File: src/rtl/nibble_serial_adder.sv
// Wide unsigned adder that reuses one external 4-bit adder, one nibble per clock.
// Optional NSA_SUB_EN adds a sub input that turns the block into a subtractor.
module nibble_serial_adder #(
  parameter int WORDS = 4,
  localparam int W = 4 * WORDS
) (
  input  logic         clk,
  input  logic         rst_n,
  input  logic         start,
  input  logic [W-1:0] a,
  input  logic [W-1:0] b,
  input  logic         cin,
`ifdef NSA_SUB_EN
  input  logic         sub,
`endif
  output logic         busy,
  output logic         done,
  output logic [W-1:0] result,
  output logic         cout,
  output logic [3:0]   add_n1,
  output logic [3:0]   add_n2,
  output logic         add_ci,
  input  logic [3:0]   add_sum,
  input  logic         add_co
);

  localparam int IW = (WORDS > 1) ? $clog2(WORDS) : 1;
  localparam logic [IW-1:0] LAST_IDX = IW'(WORDS - 1);

  typedef enum logic [1:0] {
    IDLE = 2'd0,
    RUN  = 2'd1,
    DONE = 2'd2
  } state_t;

  state_t         state_q, state_d;
  logic [IW-1:0]  idx_q, idx_d;
  logic [W-1:0]   a_q, a_d;
  logic [W-1:0]   b_q, b_d;
  logic           carry_q, carry_d;
  logic [W-1:0]   result_q, result_d;
  logic           cout_q, cout_d;
  logic           busy_q, busy_d;
  logic           done_q, done_d;
  logic [W-1:0]   b_eff;
  logic           ci_eff;

  // Subtraction is a + ~b + 1; cout then reads as "no borrow".
`ifdef NSA_SUB_EN
  assign b_eff  = sub ? ~b : b;
  assign ci_eff = sub ? 1'b1 : cin;
`else
  assign b_eff  = b;
  assign ci_eff = cin;
`endif

  always_comb begin
    state_d  = state_q;
    idx_d    = idx_q;
    a_d      = a_q;
    b_d      = b_q;
    carry_d  = carry_q;
    result_d = result_q;
    cout_d   = cout_q;
    busy_d   = busy_q;
    done_d   = 1'b0;
    case (state_q)
      IDLE: begin
        if (start) begin
          a_d     = a;
          b_d     = b_eff;
          carry_d = ci_eff;
          idx_d   = '0;
          busy_d  = 1'b1;
          state_d = RUN;
        end
      end
      RUN: begin
        for (int i = 0; i < WORDS; i++) begin
          if (idx_q == IW'(i)) result_d[4*i +: 4] = add_sum;
        end
        carry_d = add_co;
        if (idx_q == LAST_IDX) begin
          cout_d  = add_co;
          done_d  = 1'b1;
          state_d = DONE;
        end else begin
          idx_d = idx_q + 1'b1;
        end
      end
      DONE: begin
        busy_d  = 1'b0;
        state_d = IDLE;
      end
      default: begin
        busy_d  = 1'b0;
        state_d = IDLE;
      end
    endcase
  end

  always_ff @(posedge clk or negedge rst_n) begin
    if (!rst_n) begin
      state_q  <= IDLE;
      idx_q    <= '0;
      a_q      <= '0;
      b_q      <= '0;
      carry_q  <= 1'b0;
      result_q <= '0;
      cout_q   <= 1'b0;
      busy_q   <= 1'b0;
      done_q   <= 1'b0;
    end else begin
      state_q  <= state_d;
      idx_q    <= idx_d;
      a_q      <= a_d;
      b_q      <= b_d;
      carry_q  <= carry_d;
      result_q <= result_d;
      cout_q   <= cout_d;
      busy_q   <= busy_d;
      done_q   <= done_d;
    end
  end

  // Adder pins decode only from registered state so the external path starts clean each cycle.
  always_comb begin
    add_n1 = 4'h0;
    add_n2 = 4'h0;
    add_ci = 1'b0;
    if (state_q == RUN) begin
      add_ci = carry_q;
      for (int i = 0; i < WORDS; i++) begin
        if (idx_q == IW'(i)) begin
          add_n1 = a_q[4*i +: 4];
          add_n2 = b_q[4*i +: 4];
        end
      end
    end
  end

  assign busy   = busy_q;
  assign done   = done_q;
  assign result = result_q;
  assign cout   = cout_q;

endmodule
File: config.mk
export PLATFORM = asap7
export DESIGN_NAME = nibble_serial_adder
export DESIGN_NICKNAME = d
export VERILOG_FILES = /design/src/rtl/nibble_serial_adder.sv
export SDC_FILE = /design/constraint.sdc
export NUM_CORES = 1
export LEC_CHECK = 0
export CORE_MARGIN = 2.5
export CORE_UTILIZATION = 39
export CORNER = WC
export CTS_CLUSTER_DIAMETER = 15
export CTS_CLUSTER_SIZE = 24
export DETAILED_ROUTE_END_ITERATION = 10
export DONT_BUFFER_PORTS = 1
export PLACE_DENSITY = 0.64
export RECOVER_POWER = 25
export SYNTH_ARGS = -nofsm -noshare
export SYNTH_HDL_FRONTEND = slang
export SYNTH_SLANG_ARGS = --single-unit
File: constraint.sdc
# times in ps, capacitances in fF
create_clock -name clk -period 427 [get_ports clk]
set_clock_uncertainty 15 [all_clocks]
set_input_delay 85.4 -clock clk [delete_from_list [all_inputs] [get_ports clk]]
set_output_delay 85.4 -clock clk [all_outputs]
set_load 5 [all_outputs]
==> results.py, run 1 <==
metrics = {
    "synth": {
        "synth_top_cell_by_area": "DFFASRHQNx1",
        "synthTopCellsByArea": "DFFASRHQNx1 (53%), AO21x2 (7.3%), NAND2x1 (7.2%)",
        "synth_top_area_share": 0.527,
        "syn_area_um2": 40.3,
        "ys_ff_latch": 56,
        "netlist-cell-type-count": 26,
        "synth.avg_cell_area_um2": 0.154,
        "synth-seq-area-share": 0.527,
        "netlist_instances": 262,
        "yosysWarningCount": 1,
    },
    "status": {
        "status": "finished, violations left",
        "violations": "max-slew violations, negative setup slack",
    },
    "clock_tree": {
        "h-tree-depth": 2,
        "tritoncts": "done",
        "clockBufferDepth": 2,
        "cts_root_buffer": "BUFx2",
        "clock_latency_ps": 88,
        "cts_made_buffers": 5,
        "clkSinkCount": 56,
        "path_clk_slew_ps": 81,
    },
    "cells_and_area": {
        "fin_util": 0.533,
        "fin_nets": 451,
        "seq_area_um2": 21.2,
        "diodes": 0,
        "multi_input_area_um2": 15.7,
        "syn_to_final_growth_pct": 29.9,
        "final_cell_count_no_fill": 483,
        "fill_cells": 526,
        "drive_gt1_frac": 0.401,
    },
    "sta": {
        "setup_violations": 9,
        "finalMaxSlewViolations": 52,
        "worstMarginPinSlew_ps": 344,
        "timing.fmax_mhz": 2130,
        "worst_slew_margin_rel": -0.0746,
        "layout_setup_ws_ps": -42.9,
        "hold_viol_final": 0,
        "min_period_over_period": 1.10,
        "rsz0062_at_grt": "yes",
        "min_period_ps": 470,
    },
    "detailed_routing": {
        "wl_per_cell_um": 2.03,
        "ant_nets": 0,
        "via_per_inst": 6.12,
        "dr_total_vias": 2957,
        "drt-initial-drc-count": 73,
        "drc": 0,
        "drt-total-wl_um": 982,
        "first_pass_iters": 3,
    },
    "power": {
        "p_per_area_nw_per_um2": 13800,
        "p_sw_w": 0.000301,
        "p_int_w": 0.000423,
        "swShare": 0.416,
        "p_leak_nw": 466,
        "seq_power_share": 0.340,
        "power_frac_comb": 0.572,
        "pwr-share-clk": 0.089,
        "vdd_ir_drop_max_uv": 4300,
    },
    "place": {
        "port_buffers": 0,
        "gp_congestion": 0.535,
        "hpwl_um": 634,
        "placedCellCount": 378,
    },
    "global_route": {
        "grt.total_usage": 0.0495,
        "grt.m4_usage": 0.0325,
        "grt_pass1_vias": 2734,
        "grt_overflow": 0,
        "grt_pass1_wl_um": 1460,
        "use_m3": 0.0953,
        "grt_busiest_layer": "M2",
        "grt_max_degree": 52,
        "grtUsagem2": 0.0971,
    },
    "critical_path": {
        "worst-setup-path-type": "reg -> out",
        "cp.required_ps": 327,
        "reg2regPathDepth": 6,
        "crit_path_end_kind": "primary output",
        "start_kind": "register",
        "cp_data_arrival_time_ps": 369,
        "cp_max_fo": 8,
        "r2r-end": "a_q[1]$_DFFE_PN0P_",
        "startpoint": "state_q[1]$_DFFE_PN0P_",
        "rr_startpoint": "state_q[1]$_DFFE_PN0P_",
        "r2r_slack_ps": 9,
    },
    "run": {
        "max_cap_viol_count": 0,
    },
    "hold_path": {
        "hold_start": "add_co",
        "hold_end": "cout$_DFFE_PN0P_",
        "min_path_cells": 3,
        "min_path_type": "in -> reg",
    },
    "die": {
        "rows": 36,
        "dieHeight_um": 15.2,
        "fp.dieArea_um2": 230,
        "die_x_um": 15.2,
        "pin_count": 69,
        "initial_core_util": 0.410,
        "coreArea_um2": 98.2,
    },
}
kinds of logic after synthesis:
kind of cell,count (synthesis),synth area share
other,1,0.00109
AO/OA/AOI/OAI,64,0.167
AND/OR/NAND/NOR,93,0.214
flip-flops,56,0.527
buffers and inverters,48,0.0912
cells in the final DEF, fill, tap and decap left out, types with 6 or more instances in the layout:
cell,count
TIEHIx1,56
AO33x2,8
DFFASRHQNx1,56
AO21x2,29
INVx1,24
BUFx2,97
AND4x1,6
NOR2x1,33
NAND2x1,33
AO21x1,18
AND5x1,8
metal layers:
metal,routed length (um),vias up,part of all wire
M1,-,1125,-
M3,458,178,0.47
M5,54,0,0.055
M6,0,0,0
M7,0,-,0
M2,332,1614,0.34
M4,137,40,0.14
how the worst max path moves through the flow:
stage | endpoint | slack (ps) | cells past startpoint
after floorplan | add_n1[0] | 23 | 5
after global placement | add_n1[1] | 33 | 3
after detailed placement | add_n1[1] | 28 | 3
after CTS | add_n2[0] | -43 | 2
after global routing | add_n1[1] | -58 | 2
final | add_n1[1] | -43 | 2
critical path, cell delays in order, from the launching register on:
cell and delay, ps:
DFFASRHQNx1 132, AND3x4 63, AO33x2 85
cell usage after synthesis, drive strengths merged:
cell type / n
OAI21: 2
DFFASRHQN: 56
AND4: 6
AO21: 47
OR5: 4
AND5: 8
OR4: 3
AO33: 8
AND3: 5
AO22: 1
INV: 28
BUF: 20
NOR2: 33
OA211: 1
AOI21: 1
AND2: 1
OA21: 4
TIEHI: 1
NAND2: 33
layout make-up:
class / instances / area share
repair buffers: 105 / 0.163
flip-flops and latches: 56 / 0.406
clock inverters: 1 / 0.00223
well taps: 72 / 0.0401
tie cells: 56 / 0.0468
clock buffers: 7 / 0.0142
multi-input cells: 157 / 0.300
inverters: 28 / 0.0256
repair inverters: 1 / 0.00167
power groups by stage:
stage | Combinational [W] | Clock [W] | Sequential, W
2_1_floorplan | 0.000325 | 0 | 0.000246
3_3_place_gp | 0.000328 | 0 | 0.000249
3_5_place_dp | 0.000330 | 0 | 0.000250
4_1_cts | 0.000404 | 0.0000654 | 0.000246
5_1_grt | 0.000435 | 0.0000676 | 0.000250
6_report | 0.000414 | 0.0000642 | 0.000246
timing repair:
action | 4_1_cts | 5_1_grt
endpoints found under the setup margin | 9 | 46
hold buffers | 68 | 11
setup buffers | 11 | 4
cloned | 2 | 2
pin swaps | 9 | 3
endpoints found under the hold margin | 97 | 11
stage by stage:
stage	hold slack, ps	setup TNS, ps	total power (W)	setup WS, ps	area [um2]
2_1_floorplan	42.2	0	0.000571	23.0	42.7
3_3_place_gp	44.5	0	0.000577	32.5	43.2
3_5_place_dp	44.3	0	0.000580	27.5	43.2
4_1_cts	0.0344	-359	0.000715	-42.7	50.9
5_1_grt	12.7	-482	0.000753	-58.1	52.3
6_report	17.1	-346	0.000724	-42.9	52.3
sequential cells by signal, indices dropped and copies added, names as in the netlist:
signal   cells
a_q         16
b_q         16
busy         1
carry_q      1
cout         1
done         1
idx_q        2
result      16
state_q      2
Power figures use the tool's default switching activity.
==> run 2: changes to the inputs <==
--- a/config.mk
+++ b/config.mk
@@ -5,6 +5,8 @@
 export SDC_FILE = /design/constraint.sdc
 export NUM_CORES = 1
 export LEC_CHECK = 0
+export CELL_PAD_IN_SITES_DETAIL_PLACEMENT = 1
+export CELL_PAD_IN_SITES_GLOBAL_PLACEMENT = 2
 export CORE_MARGIN = 2.5
 export CORE_UTILIZATION = 39
 export CORNER = WC
@@ -12,7 +14,7 @@
 export CTS_CLUSTER_SIZE = 24
 export DETAILED_ROUTE_END_ITERATION = 10
 export DONT_BUFFER_PORTS = 1
-export PLACE_DENSITY = 0.64
+export PLACE_DENSITY = 0.84
 export RECOVER_POWER = 25
 export SYNTH_ARGS = -nofsm -noshare
 export SYNTH_HDL_FRONTEND = slang
==> run 2 against run 1 <==
- critical path depth increased by 2
- combinational power decreased by 4.8%
- register-to-register slack improved by 6 ps
- worst setup slack got worse by 3.0 ps
- highest routed layer unchanged
- critical path type unchanged
- largest cell class unchanged
- sequential power about the same
- maximum frequency decreased by 0.64%
- via count decreased by 1.4%
- the flow still finishes with violations (max-slew violations, negative setup slack)
- largest power group unchanged
- routed wire length increased by 2.3%
- die area unchanged
- power decreased by 3.7%
- flip-flop and latch count unchanged
==> results.py, run 2 (synthesis results as in run 1) <==
metrics = {
    "status": {
        "status": "finished, violations left",
        "violations": "max-slew violations, negative setup slack",
    },
    "sta": {
        "rsz0062_at_grt": "yes",
        "finalMaxSlewViolations": 57,
        "timing.fmax_mhz": 2110,
        "worstMarginPinSlew_ps": 383,
        "min_period_over_period": 1.11,
        "setup_violations": 9,
        "worst_slew_margin_rel": -0.198,
        "min_period_ps": 473,
        "hold_viol_final": 0,
        "layout_setup_ws_ps": -45.9,
    },
    "die": {
        "dieHeight_um": 15.2,
        "pin_count": 69,
        "coreArea_um2": 98.2,
        "fp.dieArea_um2": 230,
        "die_x_um": 15.2,
        "rows": 36,
        "initial_core_util": 0.410,
    },
    "critical_path": {
        "cp.required_ps": 327,
        "crit_path_end_kind": "primary output",
        "rr_startpoint": "state_q[0]$_DFFE_PN0P_",
        "reg2regPathDepth": 5,
        "r2r-end": "a_q[3]$_DFFE_PN0P_",
        "start_kind": "register",
        "cp_max_fo": 13,
        "r2r_slack_ps": 15,
        "cp_data_arrival_time_ps": 373,
        "worst-setup-path-type": "reg -> out",
    },
    "detailed_routing": {
        "first_pass_iters": 3,
        "drc": 0,
        "dr_total_vias": 2916,
        "wl_m2_um": 342,
        "wl_per_cell_um": 2.16,
        "m4_length_um": 124,
        "wl_m3_um": 473,
        "drt-initial-drc-count": 58,
        "via_per_inst": 6.26,
        "ant_nets": 0,
        "drt-total-wl_um": 1010,
    },
    "clock_tree": {
        "clkSinkCount": 56,
        "h-tree-depth": 2,
        "cts_made_buffers": 5,
        "tritoncts": "done",
        "clockBufferDepth": 2,
        "clock_latency_ps": 87,
        "cts_root_buffer": "BUFx2",
        "path_clk_slew_ps": 77,
    },
    "hold_path": {
        "min_path_type": "in -> reg",
        "hold_start": "add_sum[2]",
        "min_path_cells": 3,
        "hold_end": "result[14]$_DFFE_PN0P_",
    },
    "cells_and_area": {
        "fill_cells": 705,
        "seq_area_um2": 21.2,
        "final_common_cell": "BUFx2",
        "multi_input_area_um2": 15.5,
        "final_cell_count_no_fill": 466,
        "mostFrequentLayoutCells": "BUFx2 (83), DFFASRHQNx1 (56), TIEHIx1 (56), NAND2x1 (33), NOR2x1 (33)",
        "fin_nets": 434,
        "diodes": 0,
        "syn_to_final_growth_pct": 24.7,
        "final_area_um2": 50.2,
        "drive_gt1_frac": 0.373,
    },
    "place": {
        "dpl_cell_area_um2": 43.1,
        "hpwl_um": 663,
        "placedCellCount": 377,
        "port_buffers": 0,
        "gp_congestion": 0.527,
    },
    "global_route": {
        "grt_pass1_vias": 2777,
        "grt.total_usage": 0.0514,
        "grt_overflow": 0,
        "grt_max_degree": 57,
        "grt_pass1_wl_um": 1500,
    },
    "power": {
        "p_leak_nw": 425,
        "vdd_ir_drop_max_uv": 4970,
        "p_per_area_nw_per_um2": 13900,
    },
    "run": {
        "max_cap_viol_count": 0,
    },
}
==> run 2: changes by cell type in the layout (fill, tap and decap cells not counted), moves of 2 or more <==
| cell | change |
|---|---|
| BUFx4f | -2 |
| AND3x4 | -2 |
| BUFx5 | +2 |
| BUFx2 | -14 |
| BUFx6f | -3 |
| BUFx10 | -2 |
==> run 2: where the power goes <==
group	leakage (nW)	internal, W	switching (W)
combinational	282	0.000174	0.000219
clock	11.4	0.0000192	0.0000375
sequential	131	0.000207	0.0000395
total	425	0.000400	0.000296
==> run 2: worst max path at each step <==
stage                            from         to  slack, ps
2_1_floorplan  state_q[0]$_DFFE_PN0P_  add_n1[0]         23
3_3_place_gp     idx_q[0]$_DFFE_PN0P_  add_n2[0]         42
3_5_place_dp   state_q[0]$_DFFE_PN0P_  add_n2[3]         39
4_1_cts        state_q[0]$_DFFE_PN0P_  add_n2[3]        -51
5_1_grt        state_q[0]$_DFFE_PN0P_  add_n1[3]        -65
6_report         idx_q[0]$_DFFE_PN0P_  add_n2[1]        -46
==> run 2: cell type report <==
class                   instances  share of cell area
tie cells                      56              0.0488
repair inverters                2             0.00319
well taps                      72              0.0418
multi-input cells             157               0.308
flip-flops and latches         56               0.423
clock inverters                 2             0.00319
inverters                      28              0.0264
clock buffers                   6              0.0113
repair buffers                 87               0.135
==> run 2: critical path: stages, from the launching register on <==
cell	delay (ps)
DFFASRHQNx1	110
BUFx3	46
INVx3	32
NAND2x1	18
AO33x2	78
==> run 2: timing repair <==
action                                 4_1_cts  5_1_grt
setup endpoints to repair                    9        9
hold buffers                                68        7
setup buffers                                2        1
endpoints found under the hold margin      100       20
pin swaps                                    8        1
cloned                                       2        1
==> run 2: metal layers <==
layer,vias to the layer above,track usage,share of wire
M1,1091,-,-
M2,1631,0.0948,0.34
M3,154,0.105,0.47
M4,40,0.0310,0.12
M5,0,0.0213,0.064
M6,0,0,0
M7,-,0,0
==> run 2: through the flow <==
stage / hold WS (ps) / total power [W] / utilization / setup TNS, ps / setup WS (ps)
after floorplan: 42.2 / 0.000571 / - / 0 / 23.0
after global placement: 45.5 / 0.000576 / 0.439 / 0 / 41.7
after detailed placement: 45.2 / 0.000581 / 0.439 / 0 / 39.0
after CTS: 0.0284 / 0.000696 / 0.506 / -458 / -51.2
after global routing: 11.0 / 0.000726 / 0.512 / -574 / -65.5
final: 20.4 / 0.000697 / 0.512 / -392 / -45.9
==> run 3: changes to the inputs <==
--- a/config.mk
+++ b/config.mk
@@ -10,12 +10,12 @@
 export CORE_MARGIN = 2.5
 export CORE_UTILIZATION = 39
 export CORNER = WC
-export CTS_CLUSTER_DIAMETER = 15
 export CTS_CLUSTER_SIZE = 24
 export DETAILED_ROUTE_END_ITERATION = 10
 export DONT_BUFFER_PORTS = 1
 export PLACE_DENSITY = 0.84
 export RECOVER_POWER = 25
+export SKIP_CTS_REPAIR_TIMING = 1
 export SYNTH_ARGS = -nofsm -noshare
 export SYNTH_HDL_FRONTEND = slang
 export SYNTH_SLANG_ARGS = --single-unit
==> run 3 against run 2 <==
- the flow finishes with violations (negative setup slack)
- via count shrank 1.4%
- sequential power about the same
- maximum frequency shrank 0.26%
- critical path depth down 1
- critical endpoint is now add_n1[3]
- cell area down 0.38%
- first-iteration DRC count grew 38%
- flip-flop and latch count unchanged
- power decreased by 0.85%
- sequential share of layout area increased by 0.16 points
- worst setup slack worse by 1.2 ps
- core utilization down 0.19 points
==> results.py, run 3 (synthesis results as in run 1) <==
metrics = {
    "status": {
        "status": "finished, violations left",
        "violations": "negative setup slack",
    },
    "cells_and_area": {
        "drive_gt1_frac": 0.370,
        "fin_nets": 432,
        "final_common_cell": "BUFx2",
        "syn_to_final_growth_pct": 24.3,
        "final_area_um2": 50.0,
        "mostFrequentLayoutCells": "BUFx2 (84), DFFASRHQNx1 (56), TIEHIx1 (56), NAND2x1 (33), NOR2x1 (33)",
        "diodes": 0,
    },
    "critical_path": {
        "r2r_slack_ps": 19,
        "reg2regPathDepth": 5,
        "worst-setup-path-type": "reg -> out",
        "rr_startpoint": "state_q[0]$_DFFE_PN0P_",
        "crit_path_end_kind": "primary output",
        "cp_data_arrival_time_ps": 374,
        "cp.required_ps": 327,
        "cp_max_fo": 8,
        "r2r-end": "a_q[9]$_DFFE_PN0P_",
        "startpoint": "state_q[0]$_DFFE_PN0P_",
        "start_kind": "register",
    },
    "run": {
        "max_cap_viol_count": 0,
    },
    "detailed_routing": {
        "dr_total_vias": 2875,
        "drt-total-wl_um": 983,
        "ant_nets": 0,
        "first_pass_iters": 2,
        "wl_per_cell_um": 2.12,
        "via_per_inst": 6.20,
        "drc": 0,
        "drt-initial-drc-count": 80,
    },
    "hold_path": {
        "min_path_type": "in -> reg",
        "hold_start": "add_co",
        "hold_end": "cout$_DFFE_PN0P_",
        "min_path_cells": 3,
    },
    "sta": {
        "rsz0062_at_grt": "yes",
        "min_period_ps": 474,
        "setup_violations": 9,
        "hold_viol_final": 0,
        "worst_slew_margin_rel": 0.0524,
        "layout_setup_ws_ps": -47.2,
        "timing.fmax_mhz": 2110,
        "finalMaxSlewViolations": 0,
        "worstMarginPinSlew_ps": 303,
        "min_period_over_period": 1.11,
    },
    "die": {
        "coreArea_um2": 98.2,
        "rows": 36,
        "dieHeight_um": 15.2,
        "initial_core_util": 0.410,
        "fp.dieArea_um2": 230,
        "pin_count": 69,
        "die_x_um": 15.2,
    },
    "place": {
        "hpwl_um": 663,
        "dpl_cell_area_um2": 43.1,
        "gp_congestion": 0.527,
        "place_ws_ps": 39.0,
        "port_buffers": 0,
    },
    "clock_tree": {
        "cts_made_buffers": 5,
        "tritoncts": "done",
        "clkSinkCount": 56,
        "path_clk_slew_ps": 79,
        "clockBufferDepth": 2,
        "clock_latency_ps": 88,
        "cts_root_buffer": "BUFx2",
        "h-tree-depth": 2,
    },
    "power": {
        "p_leak_nw": 421,
        "p_per_area_nw_per_um2": 13800,
        "vdd_ir_drop_max_uv": 4330,
    },
    "global_route": {
        "grt_overflow": 0,
        "grt_pass1_vias": 2345,
        "grt_max_degree": 57,
        "grt_pass1_wl_um": 1310,
        "grt.total_usage": 0.0454,
    },
}
[run 3: worst max-delay path: stages (launching register included)]
cell and delay, ps:
DFFASRHQNx1 116, INVx2 27, AND3x2 67, AO33x2 74
[run 3: layout make-up]
cell class	instances	area, um2
Clock inverter	2	0.160
Multi-Input combinational cell	157	15.5
Fill cell	698	48.1
Tie cell	56	2.45
Timing Repair inverter	1	0.0729
Tap cell	72	2.10
Clock buffer	6	0.569
Inverter	28	1.33
Timing Repair Buffer	86	6.66
Sequential cell	56	21.2
[run 3: power by group]
part / total (W) / internal [W] / switching [W]
combinational: 0.000388 / 0.000171 / 0.000217
sequential: 0.000246 / 0.000207 / 0.0000394
clock: 0.0000567 / 0.0000192 / 0.0000375
total: 0.000691 / 0.000397 / 0.000294
[run 3: worst max-delay path by stage]
| stage | slack, ps | end | cells after the start |
|---|---|---|---|
| 2_1_floorplan | 23 | add_n1[0] | 5 |
| 3_5_place_dp | 39 | add_n2[3] | 3 |
| 5_1_grt | -66 | add_n1[3] | 3 |
| 3_3_place_gp | 42 | add_n2[0] | 3 |
| 6_report | -47 | add_n1[3] | 3 |
| 4_1_cts | -78 | add_n2[3] | 3 |
[run 3: per-layer routing]
metal	part of all wire	routed length, um	GRT usage
M7	0	0	0
M6	0	0	0
M5	0.065	64	0.0233
M4	0.12	119	0.0359
M3	0.47	463	0.0827
M2	0.34	335	0.0837
[run 3: stage by stage]
| stage | std cells | power [W] | hold slack [ps] | setup TNS [ps] | util |
|---|---|---|---|---|---|
| after global placement | 377 | 0.000576 | 45.5 | 0 | 0.439 |
| after detailed placement | 377 | 0.000581 | 45.2 | 0 | 0.439 |
| after CTS | 385 | 0.000637 | -70.2 | -679 | 0.447 |
| final | 464 | 0.000691 | 21.5 | -404 | 0.510 |
| after floorplan | 317 | 0.000571 | 42.2 | 0 | - |
| after global routing | 464 | 0.000720 | 13.5 | -577 | 0.510 |
